### src/rtl/pcs_pkg.sv
// Shared 10GBASE-R PCS definitions: sync header codes, lock FSM encoding and
// default block-lock thresholds.
package pcs_pkg;

  localparam logic [1:0] SYNC_DATA = 2'b01;
  localparam logic [1:0] SYNC_CTRL = 2'b10;

  localparam int LOCK_CNT_DEF   = 64;
  localparam int WINDOW_CNT_DEF = 64;
  localparam int BAD_SH_MAX_DEF = 16;
  localparam int SLIP_WAIT_DEF  = 4;

  typedef enum logic [1:0] {
    LK_HUNT      = 2'd0,
    LK_SLIP_WAIT = 2'd1,
    LK_LOCKED    = 2'd2
  } lock_state_e;

  function automatic logic sh_valid(input logic [1:0] sh);
    return (sh == SYNC_DATA) || (sh == SYNC_CTRL);
  endfunction

endpackage

### src/rtl/rx_block_lock_descrambler_if.sv
// Gearbox-to-decoder block bus: raw blocks in, slip/lock status and
// descrambled blocks out.
interface rx_block_lock_descrambler_if #(
  parameter int PCS_DATA_WIDTH = 64
);
  logic [PCS_DATA_WIDTH-1:0] in_block_data;
  logic [1:0]                in_block_header;
  logic                      in_block_valid;
  logic                      out_slip;
  logic                      out_block_lock;
  logic [PCS_DATA_WIDTH-1:0] out_encoded_data;
  logic [1:0]                out_encoded_header;
  logic                      out_encoded_valid;

  modport master (
    output in_block_data, in_block_header, in_block_valid,
    input  out_slip, out_block_lock, out_encoded_data, out_encoded_header, out_encoded_valid
  );

  modport slave (
    input  in_block_data, in_block_header, in_block_valid,
    output out_slip, out_block_lock, out_encoded_data, out_encoded_header, out_encoded_valid
  );
endinterface

### src/rtl/rx_descrambler_58.sv
// 64-bit parallel self-synchronising descrambler, x^58 + x^39 + 1.
// Output is combinational from the current state; state advances on en_i.
module rx_descrambler_58 (
  input  logic        clk,
  input  logic        rst,
  input  logic        en_i,
  input  logic [63:0] data_i,
  output logic [63:0] data_o
);

  logic [57:0]  state_q, state_d;
  logic [121:0] ext;

  // ext[57:0] holds the previous 58 line bits (ext[57] newest), ext[121:58] this block
  always_comb begin
    ext     = {data_i, state_q};
    data_o  = '0;
    for (int i = 0; i < 64; i++) begin
      data_o[i] = ext[58+i] ^ ext[19+i] ^ ext[i];
    end
    state_d = data_i[63:6];
  end

  always_ff @(posedge clk) begin
    if (rst) begin
      state_q <= '0;
    end else if (en_i) begin
      state_q <= state_d;
    end
  end

endmodule

### src/rtl/rx_block_lock_descrambler.sv
// 10GBASE-R RX block lock (sync-header hunt with gearbox slip) and payload
// descrambling; blocks reach the decoder only while lock is held.
module rx_block_lock_descrambler
  import pcs_pkg::*;
#(
  parameter int PCS_DATA_WIDTH = 64,
  parameter int LOCK_CNT       = LOCK_CNT_DEF,
  parameter int WINDOW_CNT     = WINDOW_CNT_DEF,
  parameter int BAD_SH_MAX     = BAD_SH_MAX_DEF,
  parameter int SLIP_WAIT      = SLIP_WAIT_DEF
) (
  input  logic                        clk,
  input  logic                        rst,
  rx_block_lock_descrambler_if.slave  bus
);

  localparam int SH_W = $clog2(LOCK_CNT + 1);
  localparam int WN_W = $clog2(WINDOW_CNT + 1);
  localparam int BD_W = $clog2(BAD_SH_MAX + 1);
  localparam int WT_W = $clog2(SLIP_WAIT + 1);

  lock_state_e               state_q;
  logic [SH_W-1:0]           sh_cnt_q;
  logic [WN_W-1:0]           win_cnt_q;
  logic [BD_W-1:0]           bad_cnt_q;
  logic [WT_W-1:0]           wait_cnt_q;
  logic                      slip_q;
  logic                      lock_q;
  logic                      out_vld_q;
  logic [PCS_DATA_WIDTH-1:0] out_data_q;
  logic [1:0]                out_hdr_q;
  logic [PCS_DATA_WIDTH-1:0] descr;
  logic                      hdr_ok;

  assign hdr_ok = sh_valid(bus.in_block_header);

  rx_descrambler_58 u_descr (
    .clk    (clk),
    .rst    (rst),
    .en_i   (bus.in_block_valid),
    .data_i (bus.in_block_data),
    .data_o (descr)
  );

  always_ff @(posedge clk) begin
    if (rst) begin
      state_q    <= LK_HUNT;
      sh_cnt_q   <= '0;
      win_cnt_q  <= '0;
      bad_cnt_q  <= '0;
      wait_cnt_q <= '0;
      slip_q     <= 1'b0;
      lock_q     <= 1'b0;
    end else begin
      slip_q <= 1'b0;
      if (bus.in_block_valid) begin
        unique case (state_q)
          LK_HUNT: begin
            // A bad header on the final hunt block still slips rather than locks
            if (!hdr_ok) begin
              slip_q     <= 1'b1;
              sh_cnt_q   <= '0;
              wait_cnt_q <= '0;
              state_q    <= LK_SLIP_WAIT;
            end else if (sh_cnt_q == SH_W'(LOCK_CNT - 1)) begin
              lock_q    <= 1'b1;
              sh_cnt_q  <= '0;
              win_cnt_q <= '0;
              bad_cnt_q <= '0;
              state_q   <= LK_LOCKED;
            end else begin
              sh_cnt_q <= sh_cnt_q + SH_W'(1);
            end
          end
          LK_SLIP_WAIT: begin
            if (wait_cnt_q == WT_W'(SLIP_WAIT - 1)) begin
              wait_cnt_q <= '0;
              state_q    <= LK_HUNT;
            end else begin
              wait_cnt_q <= wait_cnt_q + WT_W'(1);
            end
          end
          LK_LOCKED: begin
            if (!hdr_ok && (bad_cnt_q == BD_W'(BAD_SH_MAX - 1))) begin
              slip_q     <= 1'b1;
              lock_q     <= 1'b0;
              win_cnt_q  <= '0;
              bad_cnt_q  <= '0;
              wait_cnt_q <= '0;
              state_q    <= LK_SLIP_WAIT;
            end else if (win_cnt_q == WN_W'(WINDOW_CNT - 1)) begin
              win_cnt_q <= '0;
              bad_cnt_q <= '0;
            end else begin
              win_cnt_q <= win_cnt_q + WN_W'(1);
              if (!hdr_ok) begin
                bad_cnt_q <= bad_cnt_q + BD_W'(1);
              end
            end
          end
          default: state_q <= LK_HUNT;
        endcase
      end
    end
  end

  // Output stage: the block that loses lock is still forwarded (lock_q is pre-update)
  always_ff @(posedge clk) begin
    if (rst) begin
      out_vld_q  <= 1'b0;
      out_data_q <= '0;
      out_hdr_q  <= 2'b00;
    end else begin
      out_vld_q <= bus.in_block_valid & lock_q & (state_q != LK_SLIP_WAIT);
      if (bus.in_block_valid) begin
        out_data_q <= descr;
        out_hdr_q  <= bus.in_block_header;
      end
    end
  end

  assign bus.out_slip           = slip_q;
  assign bus.out_block_lock     = lock_q;
  assign bus.out_encoded_valid  = out_vld_q;
  assign bus.out_encoded_data   = out_data_q;
  assign bus.out_encoded_header = out_hdr_q;

endmodule

### src/flat_wrapper.sv
// flat-port wrapper written by rule: the top's interface ports become plain ports
module rx_block_lock_descrambler_flat import pcs_pkg::*;
#(
  parameter int PCS_DATA_WIDTH = 64,
  parameter int LOCK_CNT       = LOCK_CNT_DEF,
  parameter int WINDOW_CNT     = WINDOW_CNT_DEF,
  parameter int BAD_SH_MAX     = BAD_SH_MAX_DEF,
  parameter int SLIP_WAIT      = SLIP_WAIT_DEF
)
  (clk, rst, bus_in_block_data, bus_in_block_header, bus_in_block_valid, bus_out_slip, bus_out_block_lock, bus_out_encoded_data, bus_out_encoded_header, bus_out_encoded_valid);
  rx_block_lock_descrambler_if #(.PCS_DATA_WIDTH(PCS_DATA_WIDTH)) bus_i ();
  input  logic clk;
  input  logic rst;
  input wire logic [$bits(bus_i.in_block_data)-1:0] bus_in_block_data;
  input wire logic [$bits(bus_i.in_block_header)-1:0] bus_in_block_header;
  input wire logic [$bits(bus_i.in_block_valid)-1:0] bus_in_block_valid;
  output wire logic [$bits(bus_i.out_slip)-1:0] bus_out_slip;
  output wire logic [$bits(bus_i.out_block_lock)-1:0] bus_out_block_lock;
  output wire logic [$bits(bus_i.out_encoded_data)-1:0] bus_out_encoded_data;
  output wire logic [$bits(bus_i.out_encoded_header)-1:0] bus_out_encoded_header;
  output wire logic [$bits(bus_i.out_encoded_valid)-1:0] bus_out_encoded_valid;
  assign bus_i.in_block_data = bus_in_block_data;
  assign bus_i.in_block_header = bus_in_block_header;
  assign bus_i.in_block_valid = bus_in_block_valid;
  assign bus_out_slip = bus_i.out_slip;
  assign bus_out_block_lock = bus_i.out_block_lock;
  assign bus_out_encoded_data = bus_i.out_encoded_data;
  assign bus_out_encoded_header = bus_i.out_encoded_header;
  assign bus_out_encoded_valid = bus_i.out_encoded_valid;
  rx_block_lock_descrambler #(.PCS_DATA_WIDTH(PCS_DATA_WIDTH), .LOCK_CNT(LOCK_CNT), .WINDOW_CNT(WINDOW_CNT), .BAD_SH_MAX(BAD_SH_MAX), .SLIP_WAIT(SLIP_WAIT)) u_core (.clk(clk), .rst(rst), .bus(bus_i));
endmodule
### config.mk
export PLATFORM = ihp-sg13g2
export DESIGN_NAME = rx_block_lock_descrambler_flat
export DESIGN_NICKNAME = d
export VERILOG_FILES = /design/src/rtl/pcs_pkg.sv /design/src/rtl/rx_block_lock_descrambler_if.sv /design/src/rtl/rx_descrambler_58.sv /design/src/rtl/rx_block_lock_descrambler.sv /design/src/flat_wrapper.sv
export SDC_FILE = /design/constraint.sdc
export NUM_CORES = 1
export LEC_CHECK = 0
export BUFFER_PORTS_ARGS = -buffer_cell sg13g2_buf_2
export CAP_MARGIN = 10
export CORE_MARGIN = 18
export CORE_UTILIZATION = 60
export CTS_CLUSTER_SIZE = 5
export DETAILED_ROUTE_END_ITERATION = 8
export GPL_TIMING_DRIVEN = 0
export HOLD_SLACK_MARGIN = 0.05
export MAX_ROUTING_LAYER = Metal4
export PLACE_DENSITY_LB_ADDON = 0.2
export SLEW_MARGIN = 20
export SYNTH_ARGS = -nofsm -noshare
export SYNTH_HDL_FRONTEND = slang
export SYNTH_SLANG_ARGS = --single-unit
### constraint.sdc
create_clock -name clk -period 2.3 [get_ports clk]
set_clock_uncertainty 0.1 [all_clocks]
set_input_delay 0.46 -clock clk [delete_from_list [all_inputs] [get_ports clk]]
set_output_delay 0.46 -clock clk [all_outputs]
set_load 0.01 [all_outputs]
**Word level (Yosys, flattened, before mapping)**

Cells that the tools add are included.

- $add $sub $neg: 4
- Bitwise logic cells: 131
- Eq/ne operators: 16
- Reduce and logical (&&, ||, !) cells: 13
- Multiplexer cells: 29

Operators with widths:

| kind | count |
|---|---|
| $xor A1 B1 Y1 | 128 |
| $mux W7 | 6 |
| $mux W5 | 5 |
| $add A7 B1 Y7 const B | 2 |
| $eq A7 B6 Y1 const B | 2 |
| $pmux W7 S2 | 1 |
| $reduce_and A4 Y1 | 3 |
| $ne A2 B1 Y1 const B | 5 |
| $pmux W5 S2 | 1 |
| $reduce_and A5 Y1 | 2 |
| $mux W3 | 3 |
| $pmux W3 S3 | 1 |
| $mux W2 | 4 |
| $pmux W2 S3 | 1 |
| $add A5 B1 Y5 const B | 1 |
| $eq A5 B4 Y1 const B | 1 |
| $mux W1 | 5 |
| $eq A2 B1 Y1 const B | 2 |
| $eq A2 B2 Y1 const B | 2 |
| $ne A4 B4 Y1 const B | 1 |
| $pmux W1 S2 | 2 |
| $add A3 B1 Y3 const B | 1 |
| $eq A3 B2 Y1 const B | 1 |
| $ne A3 B3 Y1 const B | 1 |
| 11 further kinds | 12 |

- Flip-flop bits (word level): 151
- Bits of input ports: 69
- Output and inout bits: 69

**Logic depth before layout (Yosys ltp)**

Gate-level depths: netlist of the first run.

- Depth in word-level cells: 6
- Depth in mapped cells: 8
- Mapped depth without buffers: 5

**Hierarchy**

Synthesis of the first run repeated with hierarchy kept, for this count alone.

- Cells, all modules: 845
- Area total of the unflattened synthesis: 14774.6 µm²

Modules (own cells, without submodules):

| module | times used | seq. area each (µm²) | cells an instance | area an instance (µm²) |
|---|---|---|---|---|
| rx_block_lock_descrambler | 1 | 4556.0 | 464 | 7682.1 |
| rx_descrambler_58 | 1 | 2841.4 | 381 | 7092.5 |

**Worst setup path before layout of the first run**

No wires, ideal clock.

- Kind: in2reg
- Start point: input port bus_in_block_valid
- End point: register u_core.bad_cnt_q[3]
- Setup time: 119 ps
- Setup slack: 917 ps
- Data arrival time: 1164 ps
- Stages: 7
- Required time: 2081 ps
- Cell sequence: buf_2 nand2b_1 nor4_2 a21o_1 buf_4 o21ai_1 a21o_1

- Longest elaborated chain between the ends: 1

RTL lines:

| item | RTL line | text |
|---|---|---|
| from (decl) | flat_wrapper.sv:16 | `input wire logic [$bits(bus_i.in_block_valid)-1:0] bus_in_block_valid;` |
| $reduce_and A5 Y1 (no source line) | n/a |  |
| to (signal assigned) | rx_block_lock_descrambler.sv:97 | `bad_cnt_q <= bad_cnt_q + BD_W'(1);` |
| to (decl) | rx_block_lock_descrambler.sv:25 | `logic [BD_W-1:0] bad_cnt_q;` |

No other way between the ends.
A chain may end at the register's enable or synchronous reset.

**Worst setup path in the final report of the first run**

- Start point: input port bus_in_block_valid
- End point: register u_core.out_vld_q, in the netlist u_core.bus.out_encoded_valid

- Longest elaborated chain between the ends: 2

RTL lines:

| item | RTL line | text |
|---|---|---|
| $and A1 B1 Y1 (2 in series) | rx_block_lock_descrambler.sv:114 | `out_vld_q <= bus.in_block_valid & lock_q & (state_q != LK_SLIP_WAIT);` |
| to (signal assigned) | rx_block_lock_descrambler.sv:114 |  |
| to (decl) | rx_block_lock_descrambler.sv:29 | `logic out_vld_q;` |

No other way between the ends.

==> reports/qor.yml, run 1 <==
status: "complete, but fails checks"
violations: "fanout limit"
hold_buffers: 0
grt_pass1_vias: 6933
vdd_drop_max_mv: 5.467
slowest_delay_ns: 0.22
relSlewSlack: 0.8950
diodes: 0
critPathArrivalTime_ns: 1.78
p_leak_nw: 420.8
wl_per_cell_um: 27.70
cts_setup_buffers: 0
clk_latency_ns: 0.38
drt_iter0_drc: 510
die_y_um: 189.8
io_pins: 138
port_buffers: 135
htree_levels: 5
drc: 0
ys_seq_elements: 151
finalSetupTns_ns: 0
path_class: "in -> reg"
clock_path_buffers: 3
grt_pass1_wl_um: 50900
hpwl_um: 26990
endpoint_kind: "register"
postRouteAntennaNets: 0
period_minus_slack_ns: 1.655
overflow: 0
metal4WireLength_um: 2015
max-cap-violations: 0
drv_slew: 0
syn_area_per_cell_sq_um: 16.90
synth_top_cell_by_area: "dfrbpq_1"
fp-row-count: 40
cp.required_ns: 2.42
grt_use_total: 0.1772
syn2layout_area_growth_pct: 29.68
via_per_inst: 5.528
synth_common_cells: "151 x dfrbpq_1, 137 x a21oi_1, 129 x xnor2_1"
dieArea_sq_mm: 0.03604
grt_max_degree: 17
cts.clk_slew.worst_paths_ns: 0.03
cts-resized-gates: 0
place_area_sq_mm: 0.01685
path_cells: "buf_2 > buf_2 > buf_1 > buf_2 > buf_1 > buf_2 > buf_1 > nand2_1 > nor3_1"
rsz0062_at_grt: "no"
final_nets: 1293
power.density_mw_per_mm2: 407.2
coreArea_sq_mm: 0.02315
synthTopCellsByArea: "dfrbpq_1 52%, xnor2_1 13%, a21oi_1 8.8%, nand2b_1 4.3%, nor2b_1 4.2%"
cts_tree: "done"
ys_seq_area_frac: 0.5210
worstPathMaxFanout: 8
synth_area_sq_mm: 0.01420
worst_path_most_repeated_cell: "buf_2"
tap_cells: 0
final_cell_area_sq_mm: 0.01841
layout-drive-gt1-share: 0.1698
antenna_found_initial: 0
synth_cells: 840
fmax_mhz: 604.1
drv_fanout: 1
tightest_slew_ns: 0.2632
cts_buffers: 49
hold_class: "reg -> reg"
ys.flop_type: "dfrbpq_1"
place_congestion: 0.6313
die_w_um: 189.8
cts_root_buffer: "buf_8"
synthDistinctLibCells: 31
crit_path_top_delay_cell: "buf_1"
cts_sinks: 151
start_util: 0.6133
synth_top_area_frac: 0.5210
yosysWarnings: 1
final_hold_viol_count: 0
finalWirelength_um: 34100
post-synth-top-count-cell: "dfrbpq_1"
setup_viol_count_final: 0
wl_metal2_um: 18430
start_kind: "primary input"
metal3_length_um: 13660
finalCritPeriodShare: 0.7197
dr_total_vias: 6805
first_pass_iters: 5
## sequential cells by signal (all words and copies together) (netlist names)
name                           flops
u_core.bus.out_encoded_valid       1
u_core.u_descr.state_q            58
u_core.bad_cnt_q                   5
u_core.bus.out_encoded_data       64
u_core.wait_cnt_q                  3
u_core.win_cnt_q                   7
u_core.bus.out_block_lock          1
u_core.sh_cnt_q                    7
u_core.bus.out_slip                1
u_core.bus.out_encoded_header      2
u_core.state_q                     2
## logic make-up after synthesis
| group | Yosys count | synth area share |
|---|---|---|
| AO/OA/AOI/OAI | 169 | 0.1127 |
| XOR/XNOR | 130 | 0.1329 |
| buffers and inverters | 65 | 0.03872 |
| flip-flops | 151 | 0.5210 |
| multiplexers | 1 | 0.001278 |
| other | 1 | 0.0005111 |
| AND/OR/NAND/NOR | 323 | 0.1929 |
## path summary, 6_finish.rpt
check | startpoint | end | slack (ns) | cells after the start
setup / recovery | bus_in_block_valid | u_core.bus.out_encoded_valid | 0.64 | 9
setup reg to reg | u_core.state_q[0] | u_core.bus.out_block_lock | 0.79 | 9
hold reg to reg | u_core.wait_cnt_q[2] | u_core.wait_cnt_q[2] | 0.18 | 2
hold / removal | u_core.wait_cnt_q[2] | u_core.wait_cnt_q[2] | 0.18 | 2
## per-stage QoR
step	instances	worst slack (ns)	power (mW)	hold WS, ns	utilization
after floorplan	990	0.9171	4.208	0.1554	-
after global placement	1125	0.6901	4.453	0.1647	0.7132
after detailed placement	1172	0.2662	4.491	0.1705	0.7280
after CTS	1230	0.6380	7.479	0.1566	0.7951
after global routing	1231	0.5288	7.689	0.1534	0.7954
final	1231	0.6447	7.499	0.1792	0.7954
## placed cells by master (no fill, tap or decap), drive strengths merged
cell | synthesis | layout
buf | 55 | 287
dfrbpq | 151 | 151
tiehi | 1 | 151
a21oi | 138 | 138
xnor2 | 129 | 129
nor2 | 78 | 78
nand2 | 73 | 73
nand2b | 68 | 68
nor2b | 66 | 66
inv | 10 | 19
a21o | 15 | 15
o21ai | 14 | 14
nor3 | 14 | 14
nand3 | 6 | 6
nand3b | 4 | 4
nor4 | 4 | 4
nand4 | 3 | 3
or3 | 3 | 3
and3 | 2 | 2
and4 | 1 | 1
xor2 | 1 | 1
a221oi | 1 | 1
and2 | 1 | 1
mux2 | 1 | 1
a22oi | 1 | 1
## where the power goes
part | switching (mW) | internal, mW
combinational | 0.373 | 0.304
sequential | 0.0658 | 3.74
clock | 0.943 | 2.07
total | 1.38 | 6.12
## area by class of cell
cell class              instances  area (sq um)
flip-flops and latches        151          7397
multi-input cells             623          6245
fillers                       973          4737
repair buffers                183          1573
clock buffers                  49          1504
tie cells                     151          1096
plain buffers                  55         495.3
inverters                      10         54.43
clock inverters                 9         48.99
## worst max-delay path, delay by kind of cell
family	cells	cell delay, ns
and+or+nand+nor	2	0.21
buffers and inverters	7	1.10
## metal layers
layer,track usage,part of all wire
Metal4,0.008197,0.059
Metal3,0.1824,0.40
Metal5,-,0
Metal2,0.3395,0.54
No activity file was read; power rests on OpenSTA's default activity.
==> run 2, diff against run 1 <==
--- a/config.mk
+++ b/config.mk
@@ -8,7 +8,7 @@
 export BUFFER_PORTS_ARGS = -buffer_cell sg13g2_buf_2
 export CAP_MARGIN = 10
 export CORE_MARGIN = 18
-export CORE_UTILIZATION = 60
+export CORE_UTILIZATION = 51
 export CTS_CLUSTER_SIZE = 5
 export DETAILED_ROUTE_END_ITERATION = 8
 export GPL_TIMING_DRIVEN = 0
==> constraint.sdc (replaced) <==
create_clock -name clk -period 1.4 [get_ports clk]
set_clock_uncertainty 0.1 [all_clocks]
set_input_delay 0.28 -clock clk [delete_from_list [all_inputs] [get_ports clk]]
set_output_delay 0.28 -clock clk [all_outputs]
set_load 0.01 [all_outputs]
==> run 2 against run 1 <==
Net effect:
- the flow still finishes with violations (fanout limit)
- register-to-register slack worse by 0.74 ns
- cell count up 5.2%
- sequential cell count is the same
- combinational power is 82% higher
- final area grew 5.6%
- largest cell class unchanged
==> reports/qor.yml, run 2 (synthesis gave the netlist of run 1 again) <==
drt_iter0_drc: 454  # -11%
crit_path_top_delay_cell: "buf_1"
status: "complete, but fails checks"
via_per_inst: 5.385  # -2.6%
diodes: 0  # unchanged
start_util: 0.5245  # -0.08883
syn2layout_area_growth_pct: 36.98
endpoint: "u_core.u_descr.state_q[4]"
violations: "fanout limit"
power_frac_comb: 0.099  # +0.009
layout_commonest_cell: "buf_2"
largest_reg_flops: 64  # unchanged
drv_fanout: 1  # unchanged
cts.clk_slew.worst_paths_ns: 0.02  # about the same
final_hold_viol_count: 0  # unchanged
rr_worst_depth: 9  # unchanged
path_cells: "buf_1 > buf_1 > buf_1 > buf_1 > buf_1 > buf_1 > a21oi_1"
fillers: 1301  # +34%
slowest_delay_ns: 0.27  # +0.05 ns
path_class: "in -> reg"
dp_slack_ns: -0.4152  # -0.6814 ns
antenna_found_initial: 0  # unchanged
grt_use_metal4: 0.0008606  # -0.007336
finalCritPeriodShare: 0.9655
relSlewSlack: 0.8924  # -0.002659
vdd_drop_max_mv: 6.850  # +25%
pwr-share-clk: 0.398  # -0.004
postRouteAntennaNets: 0  # unchanged
seqPwrFrac: 0.503  # -0.004
hpwl_um: 27690  # +2.6%
cp_num_buf_inv: 6  # -1
die_y_um: 202.9  # +6.9%
rsz0062_at_grt: "yes"
cp.required_ns: 1.54  # -0.88 ns
io_pins: 138  # unchanged
p_int_mw: 10.14  # +66%
hold_class: "in -> reg"
fmax_mhz: 739.8
switching_share: 0.1836  # -0.0006940
coreArea_sq_mm: 0.02707  # +17%
cp-startpoint: "rst"
port_buffers: 135  # unchanged
cts_root_buffer: "buf_8"
start_kind: "primary input"
max-cap-violations: 0  # unchanged
cts_sinks: 151  # unchanged
layout-drive-gt1-share: 0.1668  # -0.002985
r2r_slack_ns: 0.05  # -0.74 ns
tightest_slew_ns: 0.2698  # +0.006667 ns
final_cell_area_sq_mm: 0.01945  # +5.6%
p_switching_mw: 2.282  # +65%
crit_cells: 7  # -2
overflow: 0  # unchanged
worst_path_most_repeated_cell: "buf_1"
first_pass_iters: 4  # -1
period_minus_slack_ns: 1.352
final_nets: 1357  # +4.9%
place_congestion: 0.6523  # +3.3%
die_w_um: 202.9  # +6.9%
clock_path_buffers: 3  # unchanged
dieArea_sq_mm: 0.04115  # +14%
p_leak_nw: 600.4  # +43%
crit_family: "buffers and inverters"
drc: 0  # unchanged
finalWirelength_um: 35360  # +3.7%
setup_viol_count_final: 0  # unchanged
critPathArrivalTime_ns: 1.49  # -0.29 ns
grt_busiest_layer: "Metal2"
grt_pass1_wl_um: 52640  # +3.4%
grt.metal3_usage: 0.1716  # -0.01082
cts_buffers: 49  # unchanged
wl_per_cell_um: 27.31  # -1.4%
reg2reg_to: "u_core.bus.out_block_lock"
worst_slack_ns: 0.04826  # -0.5964 ns
drv_slew: 0  # unchanged
metal2_usage: 0.3044  # -0.03511
dr_total_vias: 6974  # +2.5%
clk_latency_ns: 0.37  # about the same
endpoint_kind: "register"
fp-row-count: 43  # +7.5%
layout_common_cells: "152 x buf_2, 151 x tiehi, 150 x dfrbpq_1"
htree_levels: 5  # unchanged
grt_use_total: 0.1601  # -0.01712
tap_cells: 0  # unchanged
place_area_sq_mm: 0.01686  # about the same
grt_pass1_vias: 7041  # +1.6%
worstPathMaxFanout: 8  # unchanged
grt_max_degree: 17  # unchanged
power.density_mw_per_mm2: 638.9  # +57%
cts_tree: "done"
rr_startpoint: "u_core.state_q[0]"
[run 2: routing by layer]
layer / up-vias / routed length (um)
Metal4: 0 / 1308
Metal5: - / 0
Metal3: 191 / 15120
Metal2: 3172 / 18930
Metal1: 3611 / -
[run 2: timing repair]
item                       4_1_cts  5_1_grt
hold endpoints to repair        58        1
pin swaps                        3        4
gates resized for setup          7        3
setup buffers                    2        3
hold buffers                    58        1
setup endpoints to repair       15       23
[run 2: area by class of cell]
class                   count  area, sq um  area share
plain buffers              55        495.3     0.02547
clock buffers              49         1504     0.07733
clock inverters             9        48.99    0.002519
inverters                  10        54.43    0.002799
multi-input cells         623         6251      0.3214
flip-flops and latches    151         7399      0.3804
tie cells                 151         1096     0.05634
repair buffers            247         2602      0.1338
[run 2: worst min-delay path by stage]
stage                                     start                          to  slack (ns)  cells past startpoint
after floorplan            u_core.wait_cnt_q[2]        u_core.wait_cnt_q[2]        0.16                      2
after global placement     u_core.wait_cnt_q[2]        u_core.wait_cnt_q[2]        0.17                      2
after detailed placement   u_core.wait_cnt_q[2]        u_core.wait_cnt_q[2]        0.18                      2
after CTS                 bus_in_block_data[24]  u_core.u_descr.state_q[18]        0.05                      3
after global routing      bus_in_block_data[24]  u_core.u_descr.state_q[18]        0.05                      3
final                      bus_in_block_data[6]   u_core.u_descr.state_q[0]        0.07                      3
[run 2: per-stage QoR]
stage | std cells | util | hold WS, ns | setup TNS (ns) | power, mW
after global routing | 1295 | 0.7185 | 0.05333 | -0.03493 | 12.77
after CTS | 1291 | 0.7164 | 0.05152 | 0 | 12.41
after global placement | 1125 | 0.6099 | 0.1682 | -0.06114 | 7.329
final | 1295 | 0.7185 | 0.06570 | 0 | 12.43
after floorplan | 990 | - | 0.1554 | 0 | 6.912
after detailed placement | 1173 | 0.6228 | 0.1795 | -33.12 | 7.388
[run 2: worst register-to-register path: cells and delay by family, from the launching register on]
| family | cells | stage delay, ns |
|---|---|---|
| AO/OA/AOI/OAI | 1 | 0.16 |
| buffers and inverters | 4 | 0.33 |
| flip-flops | 1 | 0.18 |
| AND/OR/NAND/NOR | 4 | 0.41 |
[run 2: power groups by stage]
stage	combinational, mW	clock [mW]	sequential [mW]
after detailed placement	1.10	0	6.29
after global placement	1.05	0	6.28
after CTS	1.21	4.95	6.25
after global routing	1.34	5.17	6.26
after floorplan	0.617	0	6.30
final	1.23	4.95	6.25
==> run 3, diff against run 2 <==
--- a/config.mk
+++ b/config.mk
@@ -8,7 +8,7 @@
 export BUFFER_PORTS_ARGS = -buffer_cell sg13g2_buf_2
 export CAP_MARGIN = 10
 export CORE_MARGIN = 18
-export CORE_UTILIZATION = 51
+export CORE_UTILIZATION = 60
 export CTS_CLUSTER_SIZE = 5
 export DETAILED_ROUTE_END_ITERATION = 8
 export GPL_TIMING_DRIVEN = 0
==> constraint.sdc (replaced) <==
create_clock -name clk -period 1.59 [get_ports clk]
set_clock_uncertainty 0.1 [all_clocks]
set_input_delay 0.318 -clock clk [delete_from_list [all_inputs] [get_ports clk]]
set_output_delay 0.318 -clock clk [all_outputs]
set_load 0.01 [all_outputs]
==> run 3 against run 2 <==
Net effect:
- the flow still finishes with violations (fanout limit)
- utilization rose by 10 points
- clock power fell by 12%
- critical path depth grew 2
- worst hold slack better by 0.0016 ns
- final area down 2.1%
- combinational power decreased by 15%
- first-iteration DRC count is 16% higher
- register-to-register slack improved by 0.06 ns
- cell count shrank 2.0%
==> reports/qor.yml, run 3 (synthesis gave the netlist of run 1 again) <==
status: "complete, but fails checks"
violations: "fanout limit"
start_kind: "register"
cts_tree: "done"
dr_total_vias: 7086  # +1.6%
cp.required_ns: 1.72  # +0.18 ns
min_to: "u_core.u_descr.state_q[46]"
die_w_um: 189.8  # -6.4%
crit_path_top_delay_cell: "nand4_1"
worst_slack_ns: 0.1077  # +0.05941 ns
antenna_found_initial: 0  # unchanged
diodes: 0  # unchanged
path_cells: "buf_8 > buf_1 > nor2b_1 > nand2b_1 > buf_4 > buf_1 > nor3_2 > nand4_1 > a221oi_1"
rr_startpoint: "u_core.state_q[0]"
syn2layout_area_growth_pct: 34.07
via_per_inst: 5.584  # +3.7%
whs_ns: 0.06732  # +0.001615 ns
cts_setup_buffers: 0  # -2
period_minus_slack_ns: 1.482
endpoint_kind: "register"
relSlewSlack: 0.8982  # +0.005841
coreArea_sq_mm: 0.02315  # -14%
clock_path_buffers: 3  # unchanged
layout_common_cells: "151 x dfrbpq_1, 151 x tiehi, 150 x buf_2"
final_hold_viol_count: 0  # unchanged
place_area_sq_mm: 0.01685  # about the same
vdd_drop_max_mv: 7.828  # +14%
p_leak_nw: 403.2  # -33%
io_pins: 138  # unchanged
r2r_slack_ns: 0.11  # +0.06 ns
overflow: 0  # unchanged
drv_fanout: 1  # unchanged
multi_input_area_sq_mm: 0.006245  # about the same
final_cell_area_sq_mm: 0.01904  # -2.1%
start_util: 0.6133  # +0.08883
fin_util: 0.8223  # +0.1038
reg2reg_to: "u_core.bus.out_block_lock"
place_congestion: 0.6313  # -3.2%
drv_slew: 0  # unchanged
finalCritPeriodShare: 0.9323
tap_cells: 0  # unchanged
cts_root_buffer: "buf_8"
grt_pass1_wl_um: 52930  # +0.55%
wl_per_cell_um: 27.88  # +2.1%
die_y_um: 189.8  # -6.4%
grt_pass1_vias: 7172  # +1.9%
grt_use_total: 0.1836  # +0.02352
path_class: "reg -> reg"
dieArea_sq_mm: 0.03604  # -12%
setup_viol_count_final: 0  # unchanged
cts_buffers: 49  # unchanged
drc: 0  # unchanged
htree_levels: 5  # unchanged
grt_max_degree: 17  # unchanged
first_pass_iters: 5  # +1
rsz0062_at_grt: "no"
regArea_sq_mm: 0.007397  # about the same
port_buffers: 135  # unchanged
slowest_delay_ns: 0.19  # -0.08 ns
hp-start: "bus_in_block_data[52]"
fp-row-count: 40  # -7.0%
fmax_mhz: 674.6
cts_sinks: 151  # unchanged
largest_reg_flops: 64  # unchanged
postRouteAntennaNets: 0  # unchanged
tightest_slew_ns: 0.2552  # -0.01465 ns
fillers: 889  # -32%
finalWirelength_um: 35390  # about the same
max-cap-violations: 0  # unchanged
final_nets: 1331  # -1.9%
drt_iter0_drc: 525  # +16%
cts.clk_slew.worst_paths_ns: 0.03  # about the same
power.density_mw_per_mm2: 573.5  # -10%
critPathArrivalTime_ns: 1.61  # +0.12 ns
hpwl_um: 26990  # -2.5%
hold_path_depth: 3  # unchanged
rr_worst_depth: 9  # unchanged
worst_path_most_repeated_cell: "buf_1"
clk_latency_ns: 0.37  # about the same
layout-drive-gt1-share: 0.1655  # -0.001311
hold_class: "in -> reg"
worstPathMaxFanout: 8  # unchanged
dp_slack_ns: -0.3018  # +0.1134 ns
## run 3: changes by cell type in the layout (fill, tap and decap cells not counted), sizes merged
cell / previous run / this run
buf: 292 / 287
dlygate4sd3: 59 / 38
## run 3: power by group
| group | switching, mW | internal (mW) |
|---|---|---|
| sequential | 0.0971 | 5.41 |
| clock | 1.36 | 3.00 |
| combinational | 0.561 | 0.490 |
| total | 2.02 | 8.90 |
## run 3: critical path, delay by kind of cell, from the launching register on
family | cells | cell delay (ns)
AND/OR/NAND/NOR | 4 | 0.46
buffers and inverters | 4 | 0.43
flip-flops | 1 | 0.18
AO/OA/AOI/OAI | 1 | 0.17
## run 3: repair_timing
item,4_1_cts,5_1_grt
hold buffers,35,3
hold endpoints to repair,35,3
resized for setup,0,1
endpoints found under the setup margin,0,8
## run 3: layout make-up
| cell class | instances | area share |
|---|---|---|
| timing repair buffer | 221 | 0.1153 |
| clock buffer | 49 | 0.07901 |
| inverter | 10 | 0.002859 |
| sequential | 151 | 0.3886 |
| buffer | 55 | 0.02602 |
| multi-input combinational | 623 | 0.3281 |
| tie | 151 | 0.05757 |
| clock inverter | 9 | 0.002573 |
## run 3: through the flow
stage / setup TNS [ns] / std cells / total power [mW]
6_report: 0 / 1269 / 10.92
5_1_grt: 0 / 1269 / 11.20
4_1_cts: 0 / 1265 / 10.88
3_5_place_dp: -12.56 / 1172 / 6.496
3_3_place_gp: 0 / 1125 / 6.441
2_1_floorplan: 0 / 990 / 6.086
## run 3: worst max-delay path by stage
stage / from / to / slack, ns / depth (start not counted)
after floorplan: bus_in_block_valid / u_core.bad_cnt_q[3] / 0.35 / 7
after global placement: bus_in_block_valid / u_core.u_descr.state_q[7] / 0.12 / 6
after detailed placement: bus_in_block_valid / u_core.bus.out_encoded_valid / -0.30 / 9
after CTS: bus_in_block_valid / u_core.bus.out_encoded_valid / 0.07 / 9
after global routing: u_core.state_q[0] / u_core.bus.out_block_lock / 0.007 / 9
final: u_core.state_q[0] / u_core.bus.out_block_lock / 0.11 / 9
## run 3: layer usage
| metal | wire length, um | global-route usage | vias up |
|---|---|---|---|
| Metal1 | - | - | 3559 |
| Metal2 | 18740 | 0.3506 | 3205 |
| Metal3 | 14040 | 0.1862 | 322 |
| Metal4 | 2605 | 0.01341 | 0 |
| Metal5 | 0 | - | - |
